<file path="src/rtl/station_issue_ctrl_pkg.sv">
// station_issue_ctrl_pkg: shared widths, operation enum and entry/issue types for the reservation station
package station_issue_ctrl_pkg;
  localparam int XLEN = 32;
  localparam int RRN_W = 6;
  localparam int TAG_W = 7;
  typedef enum logic [3:0] {
    UNKNOWN, ADD, SUB, SLT, SLL, SRL, MUL, LOAD, STORE, BRANCH, JUMP
  } instr_name_e;
  typedef struct packed {
    logic valid;
    logic src1_rdy;
    logic src2_rdy;
    logic [RRN_W-1:0] src1_rrn;
    logic [RRN_W-1:0] src2_rrn;
    logic [XLEN-1:0] data_1;
    logic [XLEN-1:0] data_2;
    logic [XLEN-1:0] address;
    logic [XLEN-1:0] imm;
    logic [RRN_W-1:0] rrn;
    logic [TAG_W-1:0] tag;
    instr_name_e instr_name;
  } station_entry_t;
  typedef struct packed {
    logic [XLEN-1:0] data_1;
    logic [XLEN-1:0] data_2;
    logic [XLEN-1:0] address;
    logic [XLEN-1:0] imm;
    logic [RRN_W-1:0] rrn;
    logic [TAG_W-1:0] tag;
    instr_name_e instr_name;
  } issue_t;
  localparam station_entry_t ENTRY_RESET = '{instr_name: UNKNOWN, default: '0};
  localparam issue_t ISSUE_RESET = '{instr_name: UNKNOWN, default: '0};
endpackage

</file>
<file path="src/rtl/station_issue_ctrl_age_matrix.sv">
// station_age_matrix: older-than matrix picking the oldest ready entry combinationally from registered state
module station_age_matrix #(
  parameter int DEPTH = 4
) (
  input  logic             clk,
  input  logic             rst_n,
  input  logic [DEPTH-1:0] alloc,
  input  logic [DEPTH-1:0] free,
  input  logic [DEPTH-1:0] cand,
  output logic [DEPTH-1:0] oldest
);
  logic [DEPTH-1:0] older_q [DEPTH];
  logic [DEPTH-1:0] older_d [DEPTH];
  always_comb begin
    for (int i = 0; i < DEPTH; i++) begin
      older_d[i] = free[i] ? '0 : older_q[i];
      older_d[i] = alloc[i] ? '0 : older_d[i] | alloc;
    end
  end
  always_comb begin
    oldest = '0;
    for (int i = 0; i < DEPTH; i++) begin
      logic hit;
      hit = 1'b0;
      for (int j = 0; j < DEPTH; j++) hit = hit | (cand[j] & older_q[j][i]);
      oldest[i] = cand[i] & ~hit;
    end
  end
  always_ff @(posedge clk or negedge rst_n) begin
    if (!rst_n) begin
      for (int i = 0; i < DEPTH; i++) older_q[i] <= '0;
    end else begin
      older_q <= older_d;
    end
  end
endmodule

</file>
<file path="src/rtl/station_issue_ctrl.sv">
// station_issue_ctrl: reservation station with CDB wake-up, oldest-ready select and a registered issue stage
module station_issue_ctrl import station_issue_ctrl_pkg::*; #(
  parameter int XLEN = 32,
  parameter int DEPTH = 4,
  parameter int RRN_W = 6,
  parameter int TAG_W = 7
) (
  input  logic                       clk,
  input  logic                       rst_n,
  input  logic                       flush,
  input  logic                       in_valid,
  output logic                       in_ready,
  input  logic [XLEN-1:0]            in_data_1,
  input  logic [XLEN-1:0]            in_data_2,
  input  logic                       in_src1_rdy,
  input  logic                       in_src2_rdy,
  input  logic [RRN_W-1:0]           in_src1_rrn,
  input  logic [RRN_W-1:0]           in_src2_rrn,
  input  logic [XLEN-1:0]            in_address,
  input  logic [XLEN-1:0]            in_imm,
  input  logic [RRN_W-1:0]           in_rrn,
  input  logic [TAG_W-1:0]           in_tag,
  input  instr_name_e                in_instr_name,
  input  logic                       cdb_valid,
  input  logic [RRN_W-1:0]           cdb_rrn,
  input  logic [XLEN-1:0]            cdb_data,
  output logic                       issue_valid,
  input  logic                       issue_ready,
  output logic [XLEN-1:0]            issue_data_1,
  output logic [XLEN-1:0]            issue_data_2,
  output logic [XLEN-1:0]            issue_address,
  output logic [XLEN-1:0]            issue_immediate,
  output logic [RRN_W-1:0]           issue_rrn,
  output logic [TAG_W-1:0]           issue_tag,
  output instr_name_e                issue_instr_name,
  output logic [$clog2(DEPTH+1)-1:0] occupancy
);
  localparam int OCC_W = $clog2(DEPTH+1);
  station_entry_t ent_q [DEPTH];
  station_entry_t ent_d [DEPTH];
  station_entry_t new_e;
  issue_t iss_q, iss_d, sel_i;
  logic iss_valid_q, iss_valid_d;
  logic [OCC_W-1:0] occ_q, occ_d;
  logic [DEPTH-1:0] valid, free, alloc_oh, cand, grant;
  logic alloc, fire, byp1, byp2;
  always_comb begin
    for (int i = 0; i < DEPTH; i++) begin
      valid[i] = ent_q[i].valid;
      cand[i] = ent_q[i].valid & ent_q[i].src1_rdy & ent_q[i].src2_rdy;
    end
    free = ~valid;
    alloc_oh = free & (~free + 1'b1);
  end
  assign in_ready = |free;
  assign alloc = in_valid & in_ready & ~flush;
  assign fire = (~iss_valid_q | issue_ready) & (|cand) & ~flush;
  station_age_matrix #(.DEPTH(DEPTH)) u_age (
    .clk    (clk),
    .rst_n  (rst_n),
    .alloc  (alloc ? alloc_oh : '0),
    .free   (fire ? grant : '0),
    .cand   (cand),
    .oldest (grant)
  );
  assign byp1 = cdb_valid & ~in_src1_rdy & (cdb_rrn == in_src1_rrn);
  assign byp2 = cdb_valid & ~in_src2_rdy & (cdb_rrn == in_src2_rrn);
  always_comb begin
    new_e = '{
      valid: 1'b1,
      src1_rdy: in_src1_rdy | byp1,
      src2_rdy: in_src2_rdy | byp2,
      src1_rrn: in_src1_rrn,
      src2_rrn: in_src2_rrn,
      data_1: byp1 ? cdb_data : in_data_1,
      data_2: byp2 ? cdb_data : in_data_2,
      address: in_address,
      imm: in_imm,
      rrn: in_rrn,
      tag: in_tag,
      instr_name: in_instr_name
    };
    sel_i = ISSUE_RESET;
    for (int i = 0; i < DEPTH; i++)
      if (grant[i])
        sel_i = '{
          data_1: ent_q[i].data_1,
          data_2: ent_q[i].data_2,
          address: ent_q[i].address,
          imm: ent_q[i].imm,
          rrn: ent_q[i].rrn,
          tag: ent_q[i].tag,
          instr_name: ent_q[i].instr_name
        };
  end
  always_comb begin
    for (int i = 0; i < DEPTH; i++) begin
      ent_d[i] = ent_q[i];
      if (cdb_valid && ent_q[i].valid && !ent_q[i].src1_rdy && ent_q[i].src1_rrn == cdb_rrn) begin
        ent_d[i].src1_rdy = 1'b1;
        ent_d[i].data_1 = cdb_data;
      end
      if (cdb_valid && ent_q[i].valid && !ent_q[i].src2_rdy && ent_q[i].src2_rrn == cdb_rrn) begin
        ent_d[i].src2_rdy = 1'b1;
        ent_d[i].data_2 = cdb_data;
      end
      if (fire && grant[i]) ent_d[i].valid = 1'b0;
      if (alloc && alloc_oh[i]) ent_d[i] = new_e;
      if (flush) ent_d[i].valid = 1'b0;
    end
    iss_valid_d = flush ? 1'b0 : fire ? 1'b1 : issue_ready ? 1'b0 : iss_valid_q;
    iss_d = flush ? ISSUE_RESET : fire ? sel_i : iss_q;
    occ_d = flush ? '0 : occ_q + OCC_W'(alloc) - OCC_W'(fire);
  end
  always_ff @(posedge clk or negedge rst_n) begin
    if (!rst_n) begin
      for (int i = 0; i < DEPTH; i++) ent_q[i] <= ENTRY_RESET;
      iss_q <= ISSUE_RESET;
      iss_valid_q <= 1'b0;
      occ_q <= '0;
    end else begin
      ent_q <= ent_d;
      iss_q <= iss_d;
      iss_valid_q <= iss_valid_d;
      occ_q <= occ_d;
    end
  end
  assign issue_valid = iss_valid_q;
  assign issue_data_1 = iss_q.data_1;
  assign issue_data_2 = iss_q.data_2;
  assign issue_address = iss_q.address;
  assign issue_immediate = iss_q.imm;
  assign issue_rrn = iss_q.rrn;
  assign issue_tag = iss_q.tag;
  assign issue_instr_name = iss_q.instr_name;
  assign occupancy = occ_q;
endmodule
</file>
<file path="config.mk">
export PLATFORM = ihp-sg13g2
export DESIGN_NAME = station_issue_ctrl
export DESIGN_NICKNAME = d
export VERILOG_FILES = /design/src/rtl/station_issue_ctrl_pkg.sv /design/src/rtl/station_issue_ctrl_age_matrix.sv /design/src/rtl/station_issue_ctrl.sv
export SDC_FILE = /design/constraint.sdc
export NUM_CORES = 2
export LEC_CHECK = 0
export BUFFER_PORTS_ARGS = -buffer_cell sg13g2_buf_4
export CORE_ASPECT_RATIO = 0.6
export CORE_MARGIN = 22
export CORE_UTILIZATION = 40
export CTS_CLUSTER_SIZE = 6
export DETAILED_ROUTE_END_ITERATION = 12
export PLACE_DENSITY = 0.62
export SLEW_MARGIN = 0
export SYNTH_ARGS = -nofsm -noshare
export SYNTH_HDL_FRONTEND = slang
export SYNTH_SLANG_ARGS = --single-unit
</file>
<file path="constraint.sdc">
create_clock -name clk -period 1.7 [get_ports clk]
set_input_delay 0.255 -clock clk [delete_from_list [all_inputs] [get_ports clk]]
set_output_delay 0.255 -clock clk [all_outputs]
set_load 0.01 [all_outputs]
</file>
After elaboration in Yosys (flattened, before gate mapping). Cells that the tools add are included.

Register bits after elaboration: 805. Input bits: 203. Output and inout port bits: 150. Word-level logic and storage cells: 242.

$add $sub $neg: 3. Equality and inequality tests: 10. Multiplexer cells: 50. Bitwise operators: 66. Reductions and logical operators: 52.

Operators with widths (number): 145-bit two-way mux (6); 160-bit two-way mux (4); 32-bit two-way mux (10); 6-bit equality test (10); 4-bit two-way mux (10); 1-bit AND (36); 1-bit logical AND (28); 1-bit two-way mux (19); 2-bit nonzero test (9); 4-bit bitwise OR (4); 1-bit bitwise OR (15); 3-bit nonzero test (5); 1-bit zero test (8); 1-bit NOT (8); 4-bit NOT (2); 4-bit OR reduction (2); 4-bit by 1-bit adder with 4-bit output (second input constant) (1); 4-bit AND (1); 3-bit by 1-bit adder with 3-bit output (1); 3-bit two-way mux (1); 3-bit by 1-bit subtractor with 3-bit output (1).

Logic depth before layout (Yosys ltp).
Depth after elaboration: 14. Mapped depth: 11. Mapped depth without buffers: 5.

Modules after synthesis. A second synthesis with hierarchy kept.

Cell total of the unflattened synthesis: 3270. Area, all modules: 67739.7 um2.

By module, submodules not included: station_issue_ctrl (times used 1, cells an instance 3206, area each 66527.8 um2, sequential area each 38652.2 um2); station_age_matrix (times used 1, cells an instance 64, area each 1211.9 um2, sequential area each 783.8 um2).

Worst setup path after synthesis. OpenSTA, ideal clock, no wires.

Path type: flip-flop to flip-flop. Start: reg ent_q[477] (netlist bit). End: reg iss_q (netlist bit issue_address[0]). Data arrival time: 1207 ps. Path slack: 368 ps. Cell stages (with the launch flop): 12. Buffers on the path: 6. Clock period less this slack: 1332 ps. Cell sequence: dfrbpq_1 buf_8 and3_2 buf_8 nand3b_1 buf_2 or2_1 buf_8 buf_16 buf_16 a221oi_1 o21ai_1.

Word-level cells in the longest chain between the ends: 13.

Ends and longest elaborated chain: start, declared (line station_issue_ctrl.sv:39) `station_entry_t ent_q [DEPTH];`; start signal, assigned (line station_issue_ctrl.sv:122) `ent_q <= ent_d;`; 1-bit AND (*) (line station_issue_ctrl.sv:50) `cand[i] = ent_q[i].valid & ent_q[i].src1_rdy & ent_q[i].src2_rdy;`; 1-bit AND (line station_issue_ctrl_age_matrix.sv:25) `for (int j = 0; j < DEPTH; j++) hit = hit | (cand[j] & older_q[j][i]);`; 1-bit bitwise OR (3 in series) (line station_issue_ctrl_age_matrix.sv:25); 1-bit NOT (line station_issue_ctrl_age_matrix.sv:26) `oldest[i] = cand[i] & ~hit;`; 1-bit AND (line station_issue_ctrl_age_matrix.sv:26); 145-bit two-way mux (4 in series) (line station_issue_ctrl.sv:85) `if (grant[i])`; 145-bit two-way mux (2 in series) (line station_issue_ctrl.sv:112) `iss_d = flush ? ISSUE_RESET : fire ? sel_i : iss_q;`; end signal, assigned (line station_issue_ctrl.sv:123) `iss_q <= iss_d;`; end, declared (line station_issue_ctrl.sv:42) `issue_t iss_q, iss_d, sel_i;`.

Every way passes the cells marked *; elsewhere a longest branch is shown, timed or not. The select of a mux whose other input is x is not followed. A chain may end at the register's enable or synchronous reset.

Final worst setup path.
Start: reg ent_q[319] (netlist bit). End: reg iss_q (netlist bit issue_data_1[27]).

Word-level cells in the longest chain between the ends: 13.

Ends and longest elaborated chain (line): 1-bit AND (*) (2 in series) (station_issue_ctrl.sv:50); 1-bit AND (station_issue_ctrl_age_matrix.sv:25); 1-bit bitwise OR (2 in series) (station_issue_ctrl_age_matrix.sv:25); 1-bit NOT (station_issue_ctrl_age_matrix.sv:26); 1-bit AND (station_issue_ctrl_age_matrix.sv:26); 145-bit two-way mux (4 in series) (station_issue_ctrl.sv:85); 145-bit two-way mux (2 in series) (station_issue_ctrl.sv:112).

Marked as above.

==> impl_summary.txt <==
----------------------------------------------------
[Power]
  Switching power as a share of total power ... 0.179
  Peak supply drop ... 31.7 mV
  Power density cells ... 617 nW/um^2
  Seq pwr share ... 0.512
  Switching power ... 10.2 mW
  Internal power ... 47.0 mW
  Leakage dissipation ... 6320 nW
  Portion of total power attributed to combinational logic ... 0.080
  Power share of the clock group ... 0.408

[Placed design]
  Final weighted congestion in routability-driven placement ... 0.519
  Dpl cells ... 4747
  HPWL after DPL ... 155000 um
  Place WS ... -222 ps
  Number of I/O port buffers ... 352

[Route]
  Vias ... 34300
  Number of routed nets with antenna violations ... 0
  Post-detailed-routing wire length ... 200000 um
  DR vias/cell ... 6.71
  Pre-antenna DRT Iters ... 5
  Remaining design rule violation count ... 0
  Routed wirelength normalized by instance count ... 39.1 um
  Iteration-0 DRC Markers ... 2099

[Clock network]
  Total clock buffers created by CTS ... 184
  Buffer cell driving the clock tree root ... buf_16
  Max H-tree Level ... 5
  TritonCTS clock tree ... done
  Latest clock arrival within the worst-skew pair ... 430 ps
  Sinks on the clock net ... 805
  Maximum buffer depth of the clock tree ... 4
  Clock-pin slew reported for the worst setup and hold paths after clock tree synthesis ... 20 ps

[Logic synthesis]
  Synthesized netlist net count ... 4186
  Mapped Area ... 72600 um^2
  Library cells used by synthesis ... 32
  Synthesized area per cell ... 18.2 um^2
  Fraction of the mapped netlist area in compound gates ... 0.167
  Number of synthesized register bits ... 805
  Portion of the post-synthesis area used by sequential elements ... 0.543
  Number of instances in the synthesized netlist ... 3983
  Area fraction in and, or, nand and nor cells after synthesis ... 0.112
  Share of synthesized area spent on multiplexers ... 0.0530
  Warnings from Yosys ... 1
  Largest family of logic cells by synthesized area ... compound AO/OA/AOI/OAI gates
  Parity-gate share of the synthesized area counting xor and xnor cells ... 0.0124

[Critical path]
  Internal reg-to-reg setup slack ... 50 ps
  Capture point of the worst reg-to-reg path ... issue_data_1[27]$_DFFE_PN0P_
  Data required time at the worst endpoint ... 1980 ps
  Startpoint of the worst register-to-register path ... ent_q[319]$_DFFE_PN0P_
  Worst-path maximum fanout ... 8
  Element type at the critical path start ... flop
  CP arrival ... 1930 ps
  Element type at the critical path end ... flop
  Setup CP Type ... reg2reg
  Biggest cell delay along the critical path ... 250 ps
  Cell chain of the critical path ... nand3_1 -> buf_4 -> buf_2 -> o21ai_1 -> buf_4 -> buf_1 -> nor3_1 -> a221oi_1 -> o21ai_1
  Launching instance or port of the critical path ... ent_q[319]$_DFFE_PN0P_
  Cell depth of the worst flop-to-flop path ... 9
  Worst-path cell with the longest stage delay ... a221oi_1

[Layout]
  # diodes ... 0
  FILL cells ... 9750
  Final Core Density ... 0.513
  Final net count ... 5306
  Non-filler instance count after layout ... 5110
  Layout overhead on the synthesized area ... 27.7%
  Fraction of layout cells with a size suffix above 1 ... 0.190

[Floorplanning]
  Die W ... 594 um
  Chip Height ... 374 um
  Die area ... 222000 um^2
  Initial standard-cell utilization of the core ... 0.402
  Number of rows in the core area ... 87
  Inserted tap cell count ... 0
  CORE AREA ... 181000 um^2
  Top-Level Pins ... 353

[STA]
  Time the final worst path needs with I/O delays and setup ... 1650 ps
  Fin Clk Skew ... 22.3 ps
  Pins over their slew limit ... 0
  Max-fanout violation count ... 1
  Final critical-path share of the clock period ... 0.971
  Fin. Hold Viols ... 0
  Highest attainable clock frequency ... 606 MHz
  Final setup violation count ... 0
  Transition time of the tightest slew-check pin ... 451 ps
  Post-Route Hold Slack ... 69.4 ps
  Fin Setup TNS ... 0 ps
  Crit path setup slack, layout ... 49.0 ps
  Max-slew headroom at the worst pin ... 0.820

[Run]
  Max-capacitance violation count ... 0

[Run status]
  Run status ... finished with violations
  Violations in the final reports ... fanout limit

[Worst hold path]
  Worst hold-check path type ... in2reg
  Cell depth of the worst min-delay path ... 3
  Worst min-delay path endpoint ... ent_q[282]$_DFFE_PN0P_
  Startpoint of the tightest hold check path ... in_data_1[9]

[GRT]
  First-pass GRT wire length ... 289000 um
  Initial antenna violation count ... 0
  Aggregate global routing overflow ... 0
  Number of global-route vias before repair ... 36300
  Tot GR Track Use ... 0.114
  Maximum number of pins on one net before global-route repair ... 17

----------------------------------------------------
timing repair:
action / CTS / global route
gates resized for setup: 9 / 31
pin swaps: 1 / 21
endpoints found under the hold margin: 579 / 0
setup buffers: 3 / 13
hold buffers: 155 / 0
setup endpoints to repair: 51 / 173
worst max path at each step:
stage                                    to  slack (ps)
2_1_floorplan  issue_address[0]$_DFFE_PN0P_         370
3_3_place_gp         ent_q[568]$_DFFE_PN0P_         -40
3_5_place_dp   issue_data_1[19]$_DFFE_PN0P_        -220
4_1_cts        issue_data_1[14]$_DFFE_PN0P_           8
5_1_grt        issue_data_1[21]$_DFFE_PN0P_         -20
6_report       issue_data_1[27]$_DFFE_PN0P_          50
power by group through the flow:
stage / logic, mW / registers [mW] / clock network, mW
6_report: 4.56 / 29.3 / 23.4
5_1_grt: 4.98 / 29.4 / 24.2
4_1_cts: 4.50 / 29.3 / 23.3
3_5_place_dp: 4.22 / 29.5 / 0
3_3_place_gp: 4.16 / 29.4 / 0
2_1_floorplan: 2.49 / 29.2 / 0
worst max-delay path: cells and delay by family, from the launching register on:
family / cells / cell delay [ps]
AO/OA/AOI/OAI: 3 / 530
buffers and inverters: 4 / 590
flip-flops: 1 / 210
AND/OR/NAND/NOR: 2 / 180
cell families (layout without fill, tap and decap cells):
group / Yosys count / after routing
mux: 212 / 212
simple gates: 975 / 975
flops: 805 / 805
compound gates: 1061 / 1061
xor+xnor: 62 / 62
buf+inv: 868 / 1995
state kept, by name, summed over array words and instances (netlist names):
register,flops
u_age.older_q,16
issue_instr_name,4
issue_tag,7
occupancy,3
issue_immediate,32
issue_address,32
issue_valid,1
issue_rrn,6
ent_q,640
issue_data_2,32
issue_data_1,32
metrics by stage:
step	area [um^2]	total power [mW]
finish	92700	57.2
global route	92700	58.6
CTS	92500	57.1
detailed placement	81200	33.7
global placement	81200	33.6
floorplan	72600	31.7
placed cells by master, fill, tap and decap left out, drive strengths merged:
master       netlist  final
a21oi             13     13
nor2b            153    153
and4               1      1
inv              459    461
a21o               6      6
nand2b             9      9
dfrbpq           805    805
or4                1      1
nand4             15     15
and2              10     10
nand3              9      9
dlygate4sd3        0    155
xor2              21     21
buf              409   1379
a221oi           402    402
o21ai            489    489
nor4               5      5
a22oi            151    151
xnor2             41     41
nor3             304    304
or2                5      5
nand2            177    177
nand3b             3      3
mux2             212    212
and3               5      5
nor2             278    278
layer usage:
| metal | track usage | up-vias | wire [um] |
|---|---|---|---|
| Metal4 | 0.000565 | 51 | 5070 |
| Metal1 | - | 16900 | - |
| Metal5 | 0.00128 | - | 854 |
| Metal2 | 0.231 | 16400 | 87800 |
| Metal3 | 0.222 | 900 | 106000 |
Yosys cell counts:
cell / instances / area, um^2
inv_1: 459 / 2500
nor2_1: 278 / 2020
and4_1: 1 / 14.5
o21ai_1: 489 / 4440
nor2b_2: 1 / 12.7
buf_8: 87 / 2050
and2_1: 10 / 90.7
and3_2: 4 / 50.8
and3_1: 1 / 12.7
xor2_1: 21 / 305
buf_16: 11 / 499
nand2_1: 177 / 1280
nor2b_1: 152 / 1380
nand2b_1: 9 / 81.6
buf_4: 72 / 1050
nand4_1: 15 / 163
or2_1: 5 / 45.4
dfrbpq_1: 805 / 39400
a22oi_1: 151 / 1640
buf_1: 50 / 363
xnor2_1: 41 / 595
a21oi_1: 13 / 118
nand3b_1: 3 / 38.1
nor4_1: 1 / 10.9
nor4_2: 4 / 87.1
nor3_1: 304 / 2760
a221oi_1: 402 / 5840
nand3_1: 9 / 81.6
or4_1: 1 / 14.5
a21o_1: 6 / 76.2
mux2_1: 212 / 3850
buf_2: 189 / 1710
final cells by class:
type	instances	area, um^2	area share
flip-flops and latches	805	39400	0.426
clock buffers	191	8660	0.0935
repair buffers	1343	17100	0.184
multi-input cells	2310	25000	0.270
clock inverters	2	16.3	0.000176
inverters	459	2500	0.0270
No activity file was read; power rests on OpenSTA's default activity.
